[config.mk]
export PLATFORM = ihp-sg13g2
export DESIGN_NAME = call_stack
export DESIGN_NICKNAME = d
export VERILOG_FILES = /design/src/rtl/drfa_pkg.sv /design/src/rtl/stack_regfile.sv /design/src/rtl/call_stack.sv
export SDC_FILE = /design/constraint.sdc
export NUM_CORES = 1
export LEC_CHECK = 0
export CAP_MARGIN = 30
export CORE_MARGIN = 20
export CORE_UTILIZATION = 25
export DETAILED_ROUTE_END_ITERATION = 10
export DONT_BUFFER_PORTS = 1
export HOLD_SLACK_MARGIN = 0.06
export PLACE_DENSITY = 0.46
export RECOVER_POWER = 100
export SLEW_MARGIN = 20
export SYNTH_ARGS = -nofsm -noshare
export SYNTH_HDL_FRONTEND = slang
export SYNTH_SLANG_ARGS = --single-unit
export TNS_END_PERCENT = 30
[constraint.sdc]
create_clock -name clk -period 3.3 [get_ports clk]
set_clock_uncertainty 0.1 [all_clocks]
set_input_delay 0.165 -clock clk [delete_from_list [all_inputs] [get_ports clk]]
set_output_delay 0.165 -clock clk [all_outputs]
set_load 0.02 [all_outputs]
[src/rtl/drfa_pkg.sv]
// drfa_pkg: shared widths and stack entry type for the DRFA CPU control path
package drfa_pkg;
  localparam int PC_WIDTH = 9;
  localparam int FLAGS_WIDTH = 4;
  typedef struct packed {
    logic [FLAGS_WIDTH-1:0] flags;
    logic [PC_WIDTH-1:0]    pc;
  } stack_entry_t;
endpackage

[src/rtl/stack_regfile.sv]
// stack_regfile: spill storage below the top-of-stack, sync write / async read
module stack_regfile
  import drfa_pkg::*;
#(
  parameter int N  = 7,
  parameter int AW = 3
) (
  input  logic          clk,
  input  logic          we,
  input  logic [AW-1:0] waddr,
  input  stack_entry_t  wdata,
  input  logic [AW-1:0] raddr,
  output stack_entry_t  rdata
);
  stack_entry_t mem [N];
  always_ff @(posedge clk)
    if (we) mem[waddr] <= wdata;
  // addresses past the last spill slot occur when depth < 2; the top then loads zero anyway
  assign rdata = raddr < AW'(N) ? mem[raddr] : '0;
endmodule

[src/rtl/call_stack.sv]
// call_stack: return stack with a show-ahead top register and sticky over/underflow flags
module call_stack
  import drfa_pkg::*;
#(
  parameter int DEPTH = 8
) (
  input  logic                   clk,
  input  logic                   rst,
  input  logic                   in_push_en,
  input  logic                   in_pop_en,
  input  logic [PC_WIDTH-1:0]    in_pc,
  input  logic [FLAGS_WIDTH-1:0] in_flags,
  output logic [PC_WIDTH-1:0]    out_pc,
  output logic [FLAGS_WIDTH-1:0] out_flags,
  output logic [$clog2(DEPTH):0] out_depth,
  output logic                   out_empty,
  output logic                   out_full,
  output logic                   out_overflow,
  output logic                   out_underflow
);
  localparam int AW = $clog2(DEPTH);
  localparam int DW = AW + 1;
  logic [DW-1:0] depth;
  stack_entry_t top, spill_rd, new_entry;
  logic empty, full, do_push, do_tail, do_pop;
  assign new_entry = '{flags: in_flags, pc: in_pc};
  assign empty = depth == '0;
  assign full = depth == DW'(DEPTH);
  // push+pop on an empty stack degrades to a plain push
  assign do_tail = in_push_en && in_pop_en && !empty;
  assign do_push = in_push_en && !full && !do_tail;
  assign do_pop = in_pop_en && !in_push_en && !empty;
  stack_regfile #(.N(DEPTH - 1), .AW(AW)) u_regfile (
    .clk   (clk),
    .we    (do_push && !empty),
    .waddr (AW'(depth - DW'(1))),
    .wdata (top),
    .raddr (AW'(depth - DW'(2))),
    .rdata (spill_rd)
  );
  always_ff @(posedge clk) begin
    if (rst) begin
      depth <= '0;
      top <= '0;
      out_overflow <= 1'b0;
      out_underflow <= 1'b0;
    end else begin
      if (do_push) begin
        top <= new_entry;
        depth <= depth + DW'(1);
      end else if (do_tail) begin
        top <= new_entry;
      end else if (do_pop) begin
        top <= depth >= DW'(2) ? spill_rd : '0;
        depth <= depth - DW'(1);
      end
      if (in_push_en && !in_pop_en && full) out_overflow <= 1'b1;
      if (in_pop_en && !in_push_en && empty) out_underflow <= 1'b1;
    end
  end
  assign out_pc = top.pc;
  assign out_flags = top.flags;
  assign out_depth = depth;
  assign out_empty = empty;
  assign out_full = full;
endmodule
# ---- Yosys cells after proc, flatten, opt, wreduce, memory -nomap -nowiden
# Memory sizes are Yosys's and may differ from the RTL's.
# Cells that the tools add are included.
dict set report word_totals {
  n_memories 1
  output_inout_bits 21
  ff_bits 19
  mem_bits_ro 0
  latch_bits 0
  mem_bits_rw 91
}
# memory words width rd rd_ports_with_merged_regs wr line_no
set memory_table {}
lappend memory_table {u_regfile.mem 7 13 1 0 1 stack_regfile.sv:15} ;# stack_entry_t mem [N];
dict set report classes {
  multipliers 0
  muxes 10
  shift 0
  reduce_logical 19
  n_div 0
  magnitude_cmp 2
  n_bitwise 0
  n_eq_ne 2
  n_addsub 3
}
# cell n
set op_table {}
lappend op_table {{2-to-1 mux 13 bit} 5}
lappend op_table {{2-to-1 mux 4 bit} 3}
lappend op_table {{logical AND 1 bit} 10}
lappend op_table {{logical NOT 1 bit} 5}
lappend op_table {{adder 4 x 1 -> 4 bit (second input constant)} 1}
lappend op_table {{== test 4 bit (second input constant)} 1}
lappend op_table {{>= comparator 4 x 2 -> 1 bit (second input constant)} 1}
lappend op_table {{logical NOT 4 bit} 1}
lappend op_table {{subtractor 4 x 1 -> 4 bit (second input constant)} 1}
lappend op_table {{less-than comparator 3 bit (second input constant)} 1}
lappend op_table {{nonzero test 3 bit} 1}
lappend op_table {{subtractor 3 x 2 -> 3 bit (second input constant)} 1}
lappend op_table {{2-to-1 mux 1 bit} 2}
lappend op_table {{!= test 2 bit (second input constant)} 1}
lappend op_table {{AND reduction 2 bit} 1}
lappend op_table {{nonzero test 2 bit} 1}

# ---- Depth between registers and ports, before layout
dict set report depth {
  word_depth 8
  ltp_mapped 9
  ltp_nobuf 5
}

# ---- By module
# A second synthesis with hierarchy kept.
dict set report unflattened {
  cells_unflattened 436
  hier_area_um2 9902.5
}
# module cells_each n_inst area_per_inst_um2
set by_module_without_submodules {}
lappend by_module_without_submodules {stack_regfile 313 1 7792.4}
lappend by_module_without_submodules {call_stack 123 1 2110.1}

# ---- Worst setup path after synthesis
# Ideal clock, no wire load.
dict set report synth_path {
  kind {reg2reg}
  start {reg depth[0], in the netlist out_depth[0]}
  end {reg top, in the netlist out_pc[6]}
  arrival_ns 1.049
  setup_time_ns 0.127
  path_buffers 3
  path_stages_with_launch 9
  setup_slack_ns 2.023
  path_cell_list {dfrbpq_1 -> buf_8 -> buf_8 -> buf_4 -> mux2_1 -> a22oi_1 -> nand2_1 -> a221oi_1 -> nor3_2}
}
dict set report synth_between {
  elab_chain_len 7
  elab_cells_between_ends 19
  classes_between {add/sub: 1; order compare: 2; eq/ne: 1; mux: 5; reduce/logical: 9; memory: 1}
}
# element line_no
set synth_lines {}
lappend synth_lines {{from (decl)} call_stack.sv:23} ;# logic [DW-1:0] depth;
lappend synth_lines {{from (signal assigned)} call_stack.sv:50} ;# depth <= depth + DW'(1);
lappend synth_lines {{from (signal assigned)} call_stack.sv:55} ;# depth <= depth - DW'(1);
lappend synth_lines {{subtractor 3 x 2 -> 3 bit} call_stack.sv:38} ;# .raddr (AW'(depth - DW'(2))),
lappend synth_lines {{memory (7 x 13 bit) or less-than comparator 3 bit (tied branches)} -}
lappend synth_lines {{2-to-1 mux 13 bit} stack_regfile.sv:19} ;# assign rdata = raddr < AW'(N) ? mem[raddr] : '0;
lappend synth_lines {{2-to-1 mux 13 bit} call_stack.sv:54} ;# top <= depth >= DW'(2) ? spill_rd : '0;
lappend synth_lines {{2-to-1 mux 13 bit} call_stack.sv:53} ;# end else if (do_pop) begin
lappend synth_lines {{2-to-1 mux 13 bit} call_stack.sv:51} ;# end else if (do_tail) begin
lappend synth_lines {{2-to-1 mux 13 bit} call_stack.sv:48} ;# if (do_push) begin
lappend synth_lines {{to (signal assigned)} call_stack.sv:49} ;# top <= new_entry;
lappend synth_lines {{to (signal assigned)} call_stack.sv:52} ;# top <= new_entry;
lappend synth_lines {{to (signal assigned)} call_stack.sv:54}
lappend synth_lines {{to (decl)} call_stack.sv:24} ;# stack_entry_t top, spill_rd, new_entry;
# Several ways; a longest one is shown, not always the timed one. The select of a mux whose other input is x is not followed.
# A chain may end at the register's enable or synchronous reset.

# ---- Worst setup path in the final report
dict set report layout_path {
  start {reg depth[1], in the netlist out_depth[1]}
  end {mem u_regfile.mem[2][12] in the netlist's numbering}
}
dict set report layout_between {
  elab_chain_len 8
  elab_cells_between_ends 12
  classes_between {add/sub: 1; eq/ne: 1; mux: 2; reduce/logical: 8}
}
# element line_no
set layout_lines {}
lappend layout_lines {{logical NOT 4 bit} call_stack.sv:27} ;# assign empty = depth == '0;
lappend layout_lines {{logical NOT 1 bit} {call_stack.sv:30, call_stack.sv:35}}
lappend layout_lines {{logical AND 1 bit} call_stack.sv:30} ;# assign do_tail = in_push_en && in_pop_en && !empty;
lappend layout_lines {{logical NOT 1 bit} call_stack.sv:31} ;# assign do_push = in_push_en && !full && !do_tail;
lappend layout_lines {{logical AND 1 bit} call_stack.sv:31}
lappend layout_lines {{logical AND 1 bit} call_stack.sv:35} ;# .we (do_push && !empty),
lappend layout_lines {{2-to-1 mux 1 bit} stack_regfile.sv:17} ;# if (we) mem[waddr] <= wdata;
lappend layout_lines {{2-to-1 mux 1 bit (not written as such)} stack_regfile.sv:17}
lappend layout_lines {{to (decl)} stack_regfile.sv:15}
# Several ways; a longest one is shown, not always the timed one.

==> metrics.md <==
| Metric | Value |
|---|---|
| VDD IR max | 3657 µV |
| Grt Metal4 use | 0.08384% |
| Crit share post-route | 68.52% |
| Failing checks | max-fanout violations |
| Final non-filler cell total | 550 |
| Number of fill cells in the layout | 2499 |
| Worst hold slack | 92.72 ps |
| Crit Path Class | flop to flop |
| RSZ-0062 raised after global routing | no |
| Power density over cell area | 294.1 nW/µm² |
| Largest stage delay, worst path | 480 ps |
| Cell at the slowest stage of the critical path | nor2b_1 |
| Total routed wirelength | 19330 µm |
| Mean Syn Cell Area | 24.09 µm² |
| R2R depth | 5 |
| Grt peak-use layer | Metal2 |
| Syn-to-layout area delta | 15.03% |
| Highest fanout seen on the critical path | 8 |
| Max Fclk | 0.4422 GHz |
| Post-CTS setup buffer count | 0 |
| Core area | 38030 µm² |
| Post-synthesis cell type count | 30 |
| Clock Sinks | 110 |
| Vias in the first global route | 3663 |
| Yosys reg bits | 110 |
| Vias/cell | 5.962 |
| Slew Limit Fails | 0 |
| Post-route ant nets | 0 |
| Initial antenna violation count | 0 |
| Max-slew headroom | 66.47% |
| CTS Buf Count | 17 |
| Most frequent cells in the layout | dfrbpq_1 (110), tiehi (110), mux2_1 (108), buf_1 (42), nand2_1 (28) |
| Die span in x | 237.8 µm |
| Hold Vio Cnt, Final | 0 |
| Worst-Skew Late Latency | 300 ps |
| Hold-fix buffers at CTS | 18 |
| CTS-repair resized insts | 0 |
| Yosys warnings | 1 |
| Clock transition at path regs | 30 ps |
| Via count | 3279 |
| Endpoints failing setup | 0 |
| Pins over their fanout limit | 1 |
| Pre-CTS setup slack | 1308 ps |
| Iteration-0 DRC Markers | 144 |
| P_leak | 1729 nW |
| Worst hold path class | input port to flop |
| Fin util | 29.58% |
| DR pass1 iterations | 4 |
| First-pass GRT wire length | 28530 µm |
| Fin area | 11250 µm² |
| Crit start category | flop |
| Die Area | 56550 µm² |
| Num rows | 51 |
| Metal3 GRT Util | 7.828% |
| Final worst slack | 1039 ps |
| CTS tree | built |
| CP Data Arrival Time | 2340 ps |
| Avg WL per Cell | 35.14 µm |
| Hold path cells | 4 |
| # IOs | 38 |
| # H-tree levels | 4 |
| Fin nets | 567 |
| Final HPWL DP | 14010 µm |
| Mapped Area | 9781 µm² |
| Crit end category | flop |
| Dpl cells | 510 |
| Routing usage on Metal2 | 10.96% |
| Status | complete, but fails checks |
| Port buffer count | 0 |
| Synth Instances | 406 |
| Crit path time final | 2261 ps |
| Clk buf depth | 2 |
| Die H | 237.8 µm |
| Dpl cell area | 10270 µm² |
| Worst slew pin tran | 840.6 ps |
| Max-cap viol count | 0 |
| Worst-path cell chain | buf_1, nor2b_1, nor2b_1, buf_1, mux2_1 |
| Total negative slack | 0 ps |
| Largest net degree at the start of global routing | 20 |
| Routability cong. | 0.4869 |
| WP data required | 3380 ps |
| Starting Density | 25.72% |
| Well tap count | 0 |
| Fraction of layout cells with a size suffix above 1 | 4.909% |
| Power Total | 3.309 mW |
| Sequential cell area fraction in the yosys report | 55.09% |
| DRC violations left | 0 |
| Total GRT Usage | 4.638% |
| Clock root buffer | buf_8 |
| Ant diodes | 0 |
| Global route overflow | 0 |
==> worst max-delay path, delay by kind of cell, from the launching register on <==
kind	cells	cell delay [ps]
mux	1	240
simple gates	2	900
buf+inv	2	680
flops	1	230
==> logic make-up after synthesis <==
group	count (synthesis)	synth area share, %
mux	121	25.10
compound gates	36	4.428
flops	110	55.09
other cells	1	0.07420
buf+inv	46	6.103
simple gates	92	9.201
==> flip-flops by register name (all words and copies together), names as in the netlist <==
name and count:
out_flags 4, out_depth 4, u_regfile.mem 91, out_pc 9, out_overflow 1, out_underflow 1
==> worst paths after layout <==
path,from,to,slack (ps)
setup / recovery,out_depth[1],u_regfile.mem[2][12],1040
hold / removal,in_pop_en,out_depth[0],90
setup reg to reg,out_depth[1],u_regfile.mem[2][12],1040
hold reg to reg,out_flags[3],out_flags[3],200
==> synthesized netlist by cell type <==
cell type	count	area (µm²)
nor2_2	4	43.55
nor4_2	1	21.77
nand3b_1	1	12.70
o21ai_1	4	36.29
nand2_2	3	32.66
inv_1	1	5.443
nor2b_1	3	27.22
nor2b_2	3	38.10
nand2_1	26	188.7
tiehi	1	7.258
nor3_1	7	63.50
mux4_1	13	495.3
nand2b_1	2	18.14
a221oi_1	15	217.7
buf_8	11	259.5
inv_2	1	7.258
buf_1	16	116.1
buf_4	10	145.2
a21oi_1	3	27.22
or3_1	1	12.70
a22oi_1	14	151.9
dfrbpq_1	110	5389
nor3_2	13	212.3
and2_1	3	27.22
nor2_1	20	145.2
buf_2	7	63.50
mux2_1	108	1960
nand3_1	1	9.072
nand2b_2	2	29.03
or2_1	2	18.14
==> final cells by class <==
type | count | area (µm²) | area share (%)
repair buffers | 60 | 598.8 | 5.322
flip-flops and latches | 110 | 5389 | 47.90
clock buffers | 17 | 749.3 | 6.660
tie cells | 110 | 798.3 | 7.096
clock inverters | 2 | 10.89 | 0.09676
multi-input cells | 249 | 3694 | 32.83
inverters | 2 | 10.89 | 0.09676
==> power breakdown <==
part	internal [mW]	switching [mW]
registers	1.92	0.0377
clock network	0.728	0.381
logic	0.120	0.116
total	2.77	0.535
==> metal layers <==
layer   wire (µm)  part of all wire (%)
Metal2      10070                    52
Metal5          0                     0
Metal4        425                   2.2
Metal3       8837                    46
(Power assumes the default switching activity.)
